**config.mk**
```make
export PLATFORM = ihp-sg13g2
export DESIGN_NAME = adder_tree_avg_flat
export DESIGN_NICKNAME = d
export VERILOG_FILES = /design/src/rtl/adder_tree_avg_if.sv /design/src/rtl/adder_tree_avg.sv /design/src/flat_wrapper.sv
export SDC_FILE = /design/constraint.sdc
export NUM_CORES = 1
export LEC_CHECK = 0
export BUFFER_PORTS_ARGS = -buffer_cell sg13g2_buf_2
export CAP_MARGIN = 25
export CORE_ASPECT_RATIO = 2
export CORE_UTILIZATION = 25
export DETAILED_ROUTE_END_ITERATION = 6
export HOLD_SLACK_MARGIN = 0.06
export SETUP_SLACK_MARGIN = 0.3
export SYNTH_ARGS = -nofsm -noshare
export SYNTH_HDL_FRONTEND = slang
export SYNTH_SLANG_ARGS = --single-unit
```
**constraint.sdc**
```tcl
create_clock -name clk -period 1.6 [get_ports clk]
set_input_delay 0.08 -clock clk [delete_from_list [all_inputs] [get_ports clk]]
set_output_delay 0.08 -clock clk [all_outputs]
set_load 0.01 [all_outputs]
```
**src/rtl/adder_tree_avg_if.sv**
```systemverilog
// rtl/adder_tree_avg_if.sv - operand/result handshake bundle for adder_tree_avg
interface adder_tree_avg_if #(
    parameter int N = 8,
    parameter int M = 8
) ();
    logic [M*N-1:0] ops;
    logic           mode;
    logic           in_valid;
    logic           in_ready;
    logic [N-1:0]   res;
    logic           ovf;
    logic           out_valid;
    logic           out_ready;

    modport master (
        output ops, mode, in_valid, out_ready,
        input  in_ready, res, ovf, out_valid
    );

    modport slave (
        input  ops, mode, in_valid, out_ready,
        output in_ready, res, ovf, out_valid
    );
endinterface

```
**src/rtl/adder_tree_avg.sv**
```systemverilog
// rtl/adder_tree_avg.sv - pipelined M-way adder tree with average/saturating-sum output
// Define ADDER_TREE_ROUND_EN for round-half-up in average mode; truncation otherwise.
module adder_tree_avg #(
    parameter int N     = 8,
    parameter int M     = 8,
    parameter int SHIFT = 3
) (
    input  logic            clk,
    input  logic            rst,
    adder_tree_avg_if.slave bus
);
    localparam int L   = $clog2(M);
    localparam int W   = N + L + 1;
    localparam int RSH = (SHIFT > 0) ? SHIFT - 1 : 0;
`ifdef ADDER_TREE_ROUND_EN
    localparam logic [W-1:0] RND = (SHIFT > 0) ? (W'(1) << RSH) : '0;
`else
    localparam logic [W-1:0] RND = '0;
`endif
    localparam logic [W-1:0] MAXV = {{(W-N){1'b0}}, {N{1'b1}}};

    // Level 0 is the capture stage S0; level k holds M>>k partial sums.
    logic [W-1:0] sum_q [0:L][0:M-1];
    logic [W-1:0] sum_d [0:L][0:M-1];
    logic [L:0]   vld_q, vld_d;
    logic [L:0]   mode_q, mode_d;
    logic [N-1:0] res_q, res_d;
    logic         ovf_q, ovf_d;
    logic         out_valid_q, out_valid_d;
    logic         advance;
    logic [W-1:0] q;

    always_comb begin
        advance     = ~out_valid_q | bus.out_ready;
        sum_d       = sum_q;
        vld_d       = vld_q;
        mode_d      = mode_q;
        res_d       = res_q;
        ovf_d       = ovf_q;
        out_valid_d = out_valid_q;
        q = mode_q[L] ? sum_q[L][0] : ((sum_q[L][0] + RND) >> SHIFT);
        if (advance) begin
            vld_d[0]  = bus.in_valid;
            mode_d[0] = bus.mode;
            for (int i = 0; i < M; i++) begin
                sum_d[0][i] = {{(W-N){1'b0}}, bus.ops[i*N +: N]};
            end
            for (int k = 1; k <= L; k++) begin
                vld_d[k]  = vld_q[k-1];
                mode_d[k] = mode_q[k-1];
                for (int i = 0; i < M/2; i++) begin
                    if (i < (M >> k)) begin
                        sum_d[k][i] = sum_q[k-1][2*i] + sum_q[k-1][2*i+1];
                    end
                end
            end
            out_valid_d = vld_q[L];
            // Bubbles clear the result registers so a held-off output never shows stale data.
            if (vld_q[L]) begin
                ovf_d = (q > MAXV);
                res_d = (q > MAXV) ? {N{1'b1}} : q[N-1:0];
            end else begin
                ovf_d = 1'b0;
                res_d = '0;
            end
        end
    end

    always_ff @(posedge clk or negedge rst) begin
        if (!rst) begin
            for (int k = 0; k <= L; k++) begin
                for (int i = 0; i < M; i++) begin
                    sum_q[k][i] <= '0;
                end
            end
            vld_q       <= '0;
            mode_q      <= '0;
            res_q       <= '0;
            ovf_q       <= 1'b0;
            out_valid_q <= 1'b0;
        end else begin
            sum_q       <= sum_d;
            vld_q       <= vld_d;
            mode_q      <= mode_d;
            res_q       <= res_d;
            ovf_q       <= ovf_d;
            out_valid_q <= out_valid_d;
        end
    end

    assign bus.in_ready  = advance;
    assign bus.res       = res_q;
    assign bus.ovf       = ovf_q;
    assign bus.out_valid = out_valid_q;
endmodule
```
**src/flat_wrapper.sv**
```systemverilog
// flat-port wrapper written by rule: the top's interface ports become plain ports
module adder_tree_avg_flat 
#(
    parameter int N     = 8,
    parameter int M     = 8,
    parameter int SHIFT = 3
)
  (clk, rst, bus_ops, bus_mode, bus_in_valid, bus_out_ready, bus_in_ready, bus_res, bus_ovf, bus_out_valid);
  adder_tree_avg_if #(.N(N), .M(M)) bus_i ();
  input  logic clk;
  input  logic rst;
  input wire logic [$bits(bus_i.ops)-1:0] bus_ops;
  input wire logic [$bits(bus_i.mode)-1:0] bus_mode;
  input wire logic [$bits(bus_i.in_valid)-1:0] bus_in_valid;
  input wire logic [$bits(bus_i.out_ready)-1:0] bus_out_ready;
  output wire logic [$bits(bus_i.in_ready)-1:0] bus_in_ready;
  output wire logic [$bits(bus_i.res)-1:0] bus_res;
  output wire logic [$bits(bus_i.ovf)-1:0] bus_ovf;
  output wire logic [$bits(bus_i.out_valid)-1:0] bus_out_valid;
  assign bus_i.ops = bus_ops;
  assign bus_i.mode = bus_mode;
  assign bus_i.in_valid = bus_in_valid;
  assign bus_i.out_ready = bus_out_ready;
  assign bus_in_ready = bus_i.in_ready;
  assign bus_res = bus_i.res;
  assign bus_ovf = bus_i.ovf;
  assign bus_out_valid = bus_i.out_valid;
  adder_tree_avg #(.N(N), .M(M), .SHIFT(SHIFT)) u_core (.clk(clk), .rst(rst), .bus(bus_i));
endmodule
```
==> results summary, run 1 <==
The run finished, with violations left. The final reports fail on fanout limit. The number of warnings reported in the yosys synthesis log is 1. After detailed routing, the total wire length is about 27 mm. In the routed layout, each cell is associated on average with a via count of between 5 and 6.

The cell area after layout came out at approximately 0.020 mm^2. The capture instance of the worst register-to-register path is u_core.sum_q[93]$_DFFE_PN0P_. The register-to-register path setup slack came out at ~99 ps.

The relative contribution of sequential cells to total power is 40.5%. The number of tap cells inserted is 0. In this run the worst setup path begins at u_core.sum_q[180]$_DFFE_PN0P_.

The netlist uses 28 different library cells. Once layout is complete, the cells apart from fillers number about 1100. The worst setup path is captured at a flip-flop.

The H-tree was split into 5 levels. dfrbpq_1 takes more of the synthesized area than any other cell. Setup repair after global routing could not meet its margin everywhere. The die outline area is between 0.07 and 0.08 mm^2. The net switching fraction of the power came out at about 27%. The source of the worst register-to-register timing path is u_core.sum_q[180]$_DFFE_PN0P_.

The fraction of the yosys area taken by sequential cells is 50.6%. The global router's overall resource usage came out at 4.65%. The number of remaining DRC errors is 0.

The first detailed-routing pass ran for 4 iterations. The part of the total power dissipated in the clock network came out at 29.5%. In this run the cell area of the synthesized design comes to ~0.014 mm^2.

The storage element area is 0.00735 mm^2. Ranked by instance count, the synthesized netlist is headed by dfrbpq_1, nand2_1, o21ai_1. In the post-synthesis netlist, the biggest area contributors are dfrbpq_1, xnor2_1, mux2_1, o21ai_1, nand2_1. The worst-case headroom to the max-slew limit came out at 82.3%. After layout, the design draws a total of 0.0203 W. The hold violation total from the final report is 0. The final weighted congestion of routability-driven global placement is around 0.48.

The placed wire-length estimate came out at slightly below 20 mm. The total cell area at the placement stage came out at between 0.015 and 0.02 mm^2. The layout net count is 1199. At the pin with the least slew margin, the transition time is approximately 440 ps. The leakage power is about 2500 nW. By startpoint and endpoint, the worst setup path is classified as reg2reg.

The area of the placeable core came out at 0.0570 mm^2. Entering global routing, the biggest net connects 17 pins. The global-route wire length before repair came out at between 40 and 50 mm.

TritonCTS built the clock tree. The sum of negative setup slack is 0 ps. The clock arrives with just over 9 ps of skew. The number of cell instances on the worst register-to-register path is 8. Cells with a size suffix above 1 make up 19.5% of the layout. The clock edge transition at the registers on the reported setup and hold paths is 20 ps. The arrival time of the worst setup path came out at roughly 1700 ps.

The timing-limited maximum frequency came out at around 670 MHz. The count of nets left with antenna violations after detail routing is 0. The starting density of the core is about 25%. The area fraction of the dominant cell type after synthesis is between 50% and 60%. The max-fanout violation count is 1. The I/O pin count is 80. The post-synthesis sequential element count came out at approximately 150. The power per unit of standard cell area came out at 1040 mW/mm^2. The switching power summed over all nets came out at ~0.0054 W.

The end point of the critical path is u_core.sum_q[93]$_DFFE_PN0P_. The count of max-cap constraint violations came out at 0. Data on the critical path is required at its endpoint by around 1800 ps. The detailed-route via count came out at roughly 6500. The via count of the first global-routing pass is around 6400.

The post-route minimum period is between 1500 and 2000 ps. The path class of the tightest hold or removal check is in2async. Of all nets on the critical path, the largest fanout is 4. Clock tree synthesis selected as its root buffer the cell buf_16. The end-of-flow core utilization is 34.4%.

The maximum clock path buffer count came out at 3. The number of buffers created by CTS came out at roughly 50. The detailed router's first-iteration violation count came out at between 300 and 400. The sum of overflow across all layers after global routing came out at 0. Compared with the post-synthesis result, the final layout area differs by 35.7%. The number of antenna cells inserted came out at 0. The number of sinks on the clock net came out at approximately 150. The instance count of the mapped netlist came out at a little over 800. The final number of max-transition violations came to 0. The total internal power is between 0.01 and 0.015 W. After detailed placement, the design holds a cell count of approximately 920. Each instance of the synthesized netlist takes up on average about 18 um^2. The worst ir drop on vdd came out at 15.4 mV. The height of the die came out at around 370 um. The die outline width came out at about 200 um. The total area of multi-input combinational cells is approximately 0.0067 mm^2.

The most common cell in the synthesized netlist is dfrbpq_1. The source-to-sink clock delay at the later pin of the worst-skew pair is 290 ps. The number of core rows is between 80 and 90. The post-route clock period utilization came out at roughly 94%. The most used flip-flop cell after synthesis is dfrbpq_1. The number of input and output port buffers inserted is 79. The count of final setup violators came out at 0. Dividing the detail-routed wire length by the instance count gives 23.7 um. The number of antenna violations at the first check in global routing is 0. The number of fillers in the final layout is between 3000 and 4000. STA classifies the critical path startpoint as a flip-flop.

The net count after synthesis is 884. The share of total power dissipated in combinational logic is between 30% and 40%.
==> cell type report <==
type | count | area share (%)
Sequential cell | 149 | 37.5
Multi-Input combinational cell | 585 | 34.1
Timing Repair Buffer | 315 | 15.8
Clock buffer | 50 | 11.4
Inverter | 30 | 0.862
Clock inverter | 11 | 0.306
==> timing repair <==
item | in CTS | in global routing
setup buffers | 67 | 29
hold endpoints to repair | 66 | 0
pin swaps | 48 | 54
gates cloned | 0 | 0
endpoints found under the setup margin | 32 | 47
resized for setup | 36 | 40
hold buffers | 66 | 0
==> critical path, stage by stage (launching register included) <==
cell and delay [ps]:
dfrbpq_2 200, and2_1 90, a221oi_1 230, o21ai_1 170
nand4_1 80, nand4_1 160, a221oi_1 240, xnor2_1 130
a21oi_1 70
==> per-stage QoR <==
stage | hold slack [ps] | setup slack [ps]
after floorplan | 176 | 235
after global placement | 242 | 81.1
after detailed placement | 243 | 71.4
after CTS | 112 | 211
after global routing | 112 | 55.7
final | 137 | 98.8
==> registers in the layout, indices dropped and copies added (netlist names) <==
signal / flops
u_core.vld_q: 4
u_core.mode_q: 4
u_core.bus.ovf: 1
u_core.bus.res: 8
u_core.sum_q: 131
u_core.bus.out_valid: 1
==> worst min-delay path by stage <==
stage | startpoint | end | slack, ps
global route | bus_out_ready | u_core.bus.ovf$_DFFE_PN0P_ | 110
floorplan | rst | u_core.bus.out_valid$_DFFE_PN0P_ | 180
detailed placement | bus_ops[37] | u_core.sum_q[329]$_DFFE_PN0P_ | 240
CTS | bus_out_ready | u_core.bus.ovf$_DFFE_PN0P_ | 110
global placement | bus_ops[37] | u_core.sum_q[329]$_DFFE_PN0P_ | 240
finish | rst | u_core.sum_q[84]$_DFFE_PN0P_ | 140
==> layer usage <==
metal	vias up	routed length [um]	global-route usage (%)	part of all wire (%)
Metal1	3545	-	-	-
Metal2	2821	17000	13.5	63
Metal3	109	9030	5.61	33
Metal4	0	1040	0.379	3.8
Metal5	-	0	0	0
==> power by group through the flow <==
stage / clock network, W / logic, W / registers [W]
finish: 0.00599 / 0.00610 / 0.00823
global route: 0.00623 / 0.00672 / 0.00839
CTS: 0.00605 / 0.00574 / 0.00821
detailed placement: 0 / 0.00509 / 0.00824
global placement: 0 / 0.00498 / 0.00818
floorplan: 0 / 0.00438 / 0.00779
==> kinds of logic after synthesis <==
group / Yosys count / share of synthesized area [%]
flip-flops: 149 / 50.6
XOR/XNOR: 111 / 11.2
AND/OR/NAND/NOR: 224 / 12.8
AO/OA/AOI/OAI: 180 / 12.3
buffers and inverters: 81 / 4.37
multiplexers: 70 / 8.80
==> cell usage in the layout (no fill, tap or decap), drive strengths merged, types with 12 or more instances in the layout <==
cell	netlist	final
dlygate4sd3	0	66
a21oi	48	48
nand3	15	15
mux2	70	70
xnor2	88	88
dfrbpq	149	149
o21ai	92	92
buf	51	299
nand2	92	92
or2	12	12
a21o	12	12
xor2	23	23
a221oi	13	13
inv	30	41
nor2	51	51
a22oi	15	15
and2	13	13
(Power assumes the default switching activity.)
==> inputs of run 2 (changes only) <==
==> constraint.sdc (replaced) <==
create_clock -name clk -period 1.6 [get_ports clk]
set_input_delay 0.08 -clock clk [delete_from_list [all_inputs] [get_ports clk]]
set_output_delay 0.08 -clock clk [all_outputs]
set_load 0.02 [all_outputs]
==> run 2 against run 1 <==
Effect of this change: the run still ends with fanout limit unresolved; design area about the same; cell count unchanged; die area unchanged.
==> results summary, run 2 (same netlist as run 1, synthesis figures left out) <==
The detailed router used layers up to and including Metal4. The worst hold path belongs to the class in2async. The global router's overall resource usage is 4.65% (unchanged). The maximum net fanout on the critical path is 4 (unchanged). The final weighted congestion of routability-driven global placement is 0.478 (unchanged). The layout net count is 1199 (unchanged). The total wire length is 27.0 mm (about the same). The end-of-flow core utilization came out at 34.3% (about the same).

The die outline area is 0.0768 mm^2 (unchanged). Setup repair after global routing could not meet its margin everywhere. The detailed router's first-iteration violation count is 327 (+6.2%). The pin slew with the least headroom to its limit came to 444 ps (unchanged).

The number of instances in the placed design is 917 (unchanged). The type of element capturing the critical path is a flip-flop. The worst-case headroom to the max-slew limit came out at 82.3% (unchanged). The height of the die came out at 375 um (unchanged). The placed wire-length estimate is 19.5 mm (unchanged). The timing-limited maximum frequency is 666 MHz (about the same). The overall power consumption is 0.0204 W (+0.24%). The critical path startpoint category is a flip-flop.

The number of antenna violations at the first check in global routing is 0 (unchanged). The setup slack at placement is 71.4 ps (unchanged). The number of buffers created by CTS came to 49 (unchanged). The die outline width is 205 um (unchanged). The flow ran to the end, but the final reports show violations. The detailed-route wire length per cell came out at 23.7 um (about the same). The routed length on Metal2 was 17.0 mm (about the same). The arrival time of the worst setup path is 1670 ps (about the same).

The detailed-route via count came to 6505 (+0.46%). In this run the critical register-to-register path is captured at u_core.sum_q[93]$_DFFE_PN0P_. The post-route minimum period came out at 1500 ps (+0.0273 ps). The count of nets left with antenna violations after detail routing came out at 0 (unchanged). The I/O pin count is 80 (unchanged). The number of remaining DRC errors came out at 0 (unchanged).

The sum of Metal3 wire segment lengths after detailed routing came out at 9.05 mm (+0.22%). The area of the placeable core came out at 0.0570 mm^2 (unchanged). The count of non-filler cells in the finished layout came to 1140 (unchanged). In the layout the commonest cells are buf_1, dfrbpq_1, buf_2. The power per unit of standard cell area came to 1040 mW/mm^2 (+0.27%). The register-to-register path setup slack came to 100 ps (about the same). The tree is rooted in a buf_16. The checks that failed: fanout limit. The via count of the first global-routing pass came out at 6380 (unchanged). The hold violation total from the final report came out at 0 (unchanged). The number of flip-flops in the largest register is 131 (unchanged).

TritonCTS built the clock tree. The via count normalized by instance count came out at 5.71 (+0.46%). The setup skew after layout came out at 9.94 ps (+0.717 ps). The routed length on Metal4 is 982 um (-5.8%).

The maximum number of pins on one net before global-route repair is 17 (unchanged). The number of input and output port buffers inserted came out at 79 (unchanged). The fraction of layout cells with a size suffix above 1 is 19.5% (unchanged). The number of core rows is 89 (unchanged). The starting density of the core is 25.3% (unchanged). The final critical-path setup slack came out at 98.7 ps (-0.0273 ps). The final number of max-transition violations came out at 0 (unchanged).

Leaving out fill and tap cells, the most frequent cell in the layout is buf_1. The area growth from synthesis to layout came out at 35.6% (about the same). The clock edge transition at the registers on the reported setup and hold paths is 20 ps (about the same). The number of antenna cells inserted came out at 0 (unchanged). The number of levels the H-tree was split into came out at 5 (unchanged).

The worst endpoint required time was 1760 ps (about the same). The number of cell instances on the worst register-to-register path is 8 (unchanged). The sum of negative setup slack came out at 0 ps (unchanged). The worst ir drop on vdd came out at 15.4 mV (about the same). The leakage power was 2500 nW (about the same). The count of max-cap constraint violations is 0 (unchanged). The global-route wire length before repair came out at 41.5 mm (unchanged). The source-to-sink clock delay at the later pin of the worst-skew pair is 290 ps (about the same). The number of tap cells inserted came out at 0 (unchanged).

The worst setup path is of the reg2reg kind. The max-fanout violation count came out at 1 (unchanged). The maximum clock path buffer count came to 3 (unchanged).

The iteration count of the initial detailed-routing pass is 4 (unchanged). The number of sinks on the clock net came out at 149 (unchanged). The register with the highest flop count is u_core.sum_q. The count of final setup violators was 0 (unchanged). In this run the critical register-to-register path is launched from u_core.sum_q[180]$_DFFE_PN0P_.

The sum of overflow across all layers after global routing came out at 0 (unchanged). The post-route clock period utilization came out at 93.8% (about the same).
==> run 2: changes by cell type in the layout (fill, tap and decap cells not counted) <==
cell,delta
buf_2,+1
buf_4,-1
==> run 2: cell type report <==
type | instances | area [um^2]
Inverter | 30 | 169
Clock buffer | 50 | 2230
Sequential cell | 149 | 7350
Timing Repair Buffer | 315 | 3100
Multi-Input combinational cell | 585 | 6670
Fill cell | 3602 | 37400
Clock inverter | 11 | 59.9
==> run 2: repair_timing <==
item / CTS / global route
hold endpoints to repair: 66 / 0
setup buffers: 67 / 29
setup endpoints to repair: 32 / 49
hold buffers: 66 / 0
gates resized for setup: 36 / 40
pin swaps: 48 / 54
==> run 2: routing by layer <==
metal	vias to the layer above	global-route usage (%)
Metal1	3543	-
Metal2	2848	13.5
Metal3	114	5.61
Metal4	0	0.379
Metal5	-	0
==> run 2: critical path: stages (launching register included) <==
cell	delay (ps)
dfrbpq_2	200
and2_1	90
a221oi_1	230
o21ai_1	170
nand4_1	80
nand4_1	160
a221oi_1	240
xnor2_1	130
a21oi_1	70
==> run 2: how the worst max path moves through the flow <==
stage                                              from                      endpoint  slack (ps)  cells past startpoint
after floorplan           u_core.sum_q[169]$_DFFE_PN0P_  u_core.sum_q[93]$_DFFE_PN0P_         230                      9
after CTS                 u_core.sum_q[181]$_DFFE_PN0P_  u_core.sum_q[93]$_DFFE_PN0P_         210                      8
after global placement    u_core.sum_q[169]$_DFFE_PN0P_  u_core.sum_q[93]$_DFFE_PN0P_          80                      8
after global routing      u_core.sum_q[180]$_DFFE_PN0P_  u_core.sum_q[93]$_DFFE_PN0P_          60                      8
final                     u_core.sum_q[180]$_DFFE_PN0P_  u_core.sum_q[93]$_DFFE_PN0P_         100                      8
after detailed placement  u_core.sum_q[169]$_DFFE_PN0P_  u_core.sum_q[93]$_DFFE_PN0P_          70                      8
==> run 2: through the flow <==
step | area (um^2) | hold slack, ps
2_1_floorplan | 14400 | 176
3_3_place_gp | 15300 | 242
3_5_place_dp | 15300 | 243
4_1_cts | 19200 | 108
5_1_grt | 19600 | 108
6_report | 19600 | 137
==> run 2: where the power goes <==
part	internal (W)	total (W)	switching [W]
combinational	0.00320	0.00614	0.00295
sequential	0.00721	0.00823	0.00102
clock	0.00446	0.00599	0.00154
total	0.0149	0.0204	0.00550
==> inputs of run 3 (changes only) <==
--- a/config.mk
+++ b/config.mk
@@ -8,10 +8,11 @@
 export BUFFER_PORTS_ARGS = -buffer_cell sg13g2_buf_2
 export CAP_MARGIN = 25
 export CORE_ASPECT_RATIO = 2
-export CORE_UTILIZATION = 25
+export CORE_UTILIZATION = 35
 export DETAILED_ROUTE_END_ITERATION = 6
 export HOLD_SLACK_MARGIN = 0.06
 export SETUP_SLACK_MARGIN = 0.3
 export SYNTH_ARGS = -nofsm -noshare
 export SYNTH_HDL_FRONTEND = slang
 export SYNTH_SLANG_ARGS = --single-unit
+export TNS_END_PERCENT = 1
==> constraint.sdc (replaced) <==
create_clock -name clk -period 1.28 [get_ports clk]
set_input_delay 0.064 -clock clk [delete_from_list [all_inputs] [get_ports clk]]
set_output_delay 0.064 -clock clk [all_outputs]
set_load 0.02 [all_outputs]
==> run 3 against run 2 <==
Effect of this change: count of clock-buffer cells in the layout shrank 1; via count shrank 1.7%; wire length shrank 7.6%; setup slack lost 250 ps; clock power grew 25%; largest cell class unchanged; largest power group unchanged; maximum frequency grew 5.2%; the run ends with fanout limit, setup timing unresolved; die area shrank 25%; non-clock buffer count grew 19.
==> results summary, run 3 (same netlist as run 1, synthesis figures left out) <==
The run finished, with violations left. The slowest stage of the critical path is the a221oi_1 cell. The worst endpoint required time came out at 1450 ps (-310 ps).

The area of the placeable core was 0.0406 mm^2 (-29%). The maximum net fanout on the critical path is 4 (unchanged). The library cell used most frequently in the layout, excluding fill and tap cells, is dfrbpq_1.

The worst min-delay path category is in2reg. The maximum clock path buffer count was 3 (unchanged). The root buffer cell chosen for the clock tree is buf_16. The leakage power came out at 1460 nW (-41%). The placed wire-length estimate came out at 18.4 mm (-5.4%). The clock edge transition at the registers on the reported setup and hold paths is 20 ps (about the same).

The sum of overflow across all layers after global routing is 0 (unchanged). The worst-case headroom to the max-slew limit is 83.6% (+1.3 points). The setup skew after layout came out at 9.04 ps (-0.899 ps).

Walking the worst path, the cells encountered are or2_1 > a221oi_1 > o21ai_1 > nand4_1 > nand4_1 > a221oi_1 > xnor2_1 > a21oi_1. TritonCTS built the clock tree. The power per unit of standard cell area is 1270 mW/mm^2 (+22%). The die outline area came out at 0.0576 mm^2 (-25%). The number of instances in the placed design is 1028 (+12%). The post-route clock period utilization came to 112% (+18 points). The timing-limited maximum frequency came out at 701 MHz (+5.2%). The cell area after layout came to 0.0201 mm^2 (+2.5%). The number of input and output port buffers inserted came out at 79 (unchanged). The arrival time of the worst setup path came out at 1600 ps (-70 ps).

The layout net count came to 1218 (+1.6%). The source-to-sink clock delay at the later pin of the worst-skew pair is 290 ps (about the same). The overall power consumption is 0.0255 W (+25%). The number of flip-flops in the largest register came out at 131 (unchanged). The number of fillers in the final layout is 2242 (-38%). The worst stage delay on the critical path is 250 ps (about the same).

The fraction of layout cells with a size suffix above 1 came to 19.5% (+0.043 points). The via count normalized by instance count was 5.52 (-3.2%). The max-fanout violation count came to 1 (unchanged). The I/O pin count came out at 80 (unchanged). The number of tap cells inserted came out at 0 (unchanged). The count of non-filler cells in the finished layout came out at 1158 (+1.6%). The die outline width came out at 179 um (-13%). The number of levels the H-tree was split into is 5 (unchanged). The number of remaining DRC errors came out at 0 (unchanged). The global-route wire length before repair came out at 40.0 mm (-3.8%). The count of final setup violators was 11 (+11). By startpoint and endpoint, the worst setup path is classified as reg2reg.

The total wire length came out at 25.0 mm (-7.6%). The iteration count of the initial detailed-routing pass was 4 (unchanged). The final number of max-transition violations was 0 (unchanged). Setup repair after global routing could not meet its margin everywhere. The height of the die is 322 um (-14%). The post-route minimum period came out at 1430 ps (-74.0 ps). The count of max-cap constraint violations is 0 (unchanged). The hold violation total from the final report is 0 (unchanged). The area growth from synthesis to layout is 39.1%.

The starting density of the core came out at 35.6% (+10 points). In the layout the commonest cells are dfrbpq_1, buf_1, buf_2. The final weighted congestion of routability-driven global placement is 0.484 (+1.3%).

The detailed router's first-iteration violation count is 230 (-30%). The global router's overall resource usage came out at 5.97% (+1.3 points). STA classifies the critical path endpoint as a flip-flop. The detailed-route via count is 6394 (-1.7%). The maximum number of pins on one net before global-route repair came to 17 (unchanged). The count of nets left with antenna violations after detail routing came to 0 (unchanged).

The register with the most flip-flops in the final layout is u_core.sum_q. The worst setup path is launched from a flip-flop. The final critical-path setup slack is -147 ps (-246 ps). The number of sinks on the clock net came to 149 (unchanged).

The total cell area at the placement stage is 0.0162 mm^2 (+6.0%). The number of antenna violations at the first check in global routing is 0 (unchanged). The pin slew with the least headroom to its limit is 412 ps (-32.3 ps). The via count of the first global-routing pass is 6555 (+2.7%). The worst ir drop on vdd came out at 18.9 mV (+23%). The number of antenna cells inserted is 0 (unchanged).

The final reports fail on fanout limit, setup timing. The setup slack at placement came out at -146 ps (-218 ps). The number of core rows was 75 (-16%).

The detailed-route wire length per cell came out at 21.6 um (-9.0%). The number of buffers created by CTS came out at 49 (unchanged).
[run 3: changes by cell type in the layout (fill, tap and decap cells not counted), sizes merged]
cell and change:
buf +17, dlygate4sd3 +1
[run 3: final timing paths]
path,from,endpoint,slack (ps),cells after the start
hold reg to reg,u_core.sum_q[84]$_DFFE_PN0P_,u_core.sum_q[84]$_DFFE_PN0P_,290,2
min in group asynchronous,rst,u_core.sum_q[307]$_DFFE_PN0P_,380,2
hold / removal,bus_out_ready,u_core.bus.ovf$_DFFE_PN0P_,90,5
setup / recovery,u_core.sum_q[181]$_DFFE_PN0P_,u_core.sum_q[93]$_DFFE_PN0P_,-150,8
setup reg to reg,u_core.sum_q[181]$_DFFE_PN0P_,u_core.sum_q[93]$_DFFE_PN0P_,-150,8
max in group asynchronous,rst,u_core.sum_q[186]$_DFFE_PN0P_,420,5
[run 3: worst max-delay path, delay by kind of cell (launching register included)]
family,cells,cell delay (ps)
xor gates and xnor gates,1,140
AOI/OAI and AO/OA,4,690
and+or+nand+nor,3,310
DFF,1,190
[run 3: where the power goes]
| group | internal, W | switching [W] |
|---|---|---|
| registers | 0.00898 | 0.00108 |
| logic | 0.00429 | 0.00365 |
| clock network | 0.00556 | 0.00193 |
| total | 0.0188 | 0.00666 |
[run 3: routing by layer]
metal,wire length (um),part of all wire (%),global-route usage (%)
Metal3,8810,35,7.95
Metal4,651,2.6,0
Metal2,15500,62,16.8
Metal5,5,0.020,0
[run 3: layout make-up]
class	instances	area, um^2	area share (%)
multi-input cells	585	6600	32.9
clock buffers	49	2220	11.1
inverters	30	165	0.822
repair buffers	334	3700	18.4
flip-flops and latches	149	7330	36.5
clock inverters	11	59.9	0.298
[run 3: stage by stage]
step,hold WS [ps],utilization (%),setup TNS [ps]
5_1_grt,69.5,49.5,-2340
6_report,93.5,49.5,-511
4_1_cts,74.2,48.9,-502
3_3_place_gp,227,39.9,-340
3_5_place_dp,230,39.9,-818
2_1_floorplan,160,-,-139
[run 3: timing repair]
item,CTS,global route
setup buffers,3,0
endpoints found under the setup margin,141,128
pin swaps,45,31
gates resized for setup,64,39
hold buffers,67,0
hold endpoints to repair,69,0
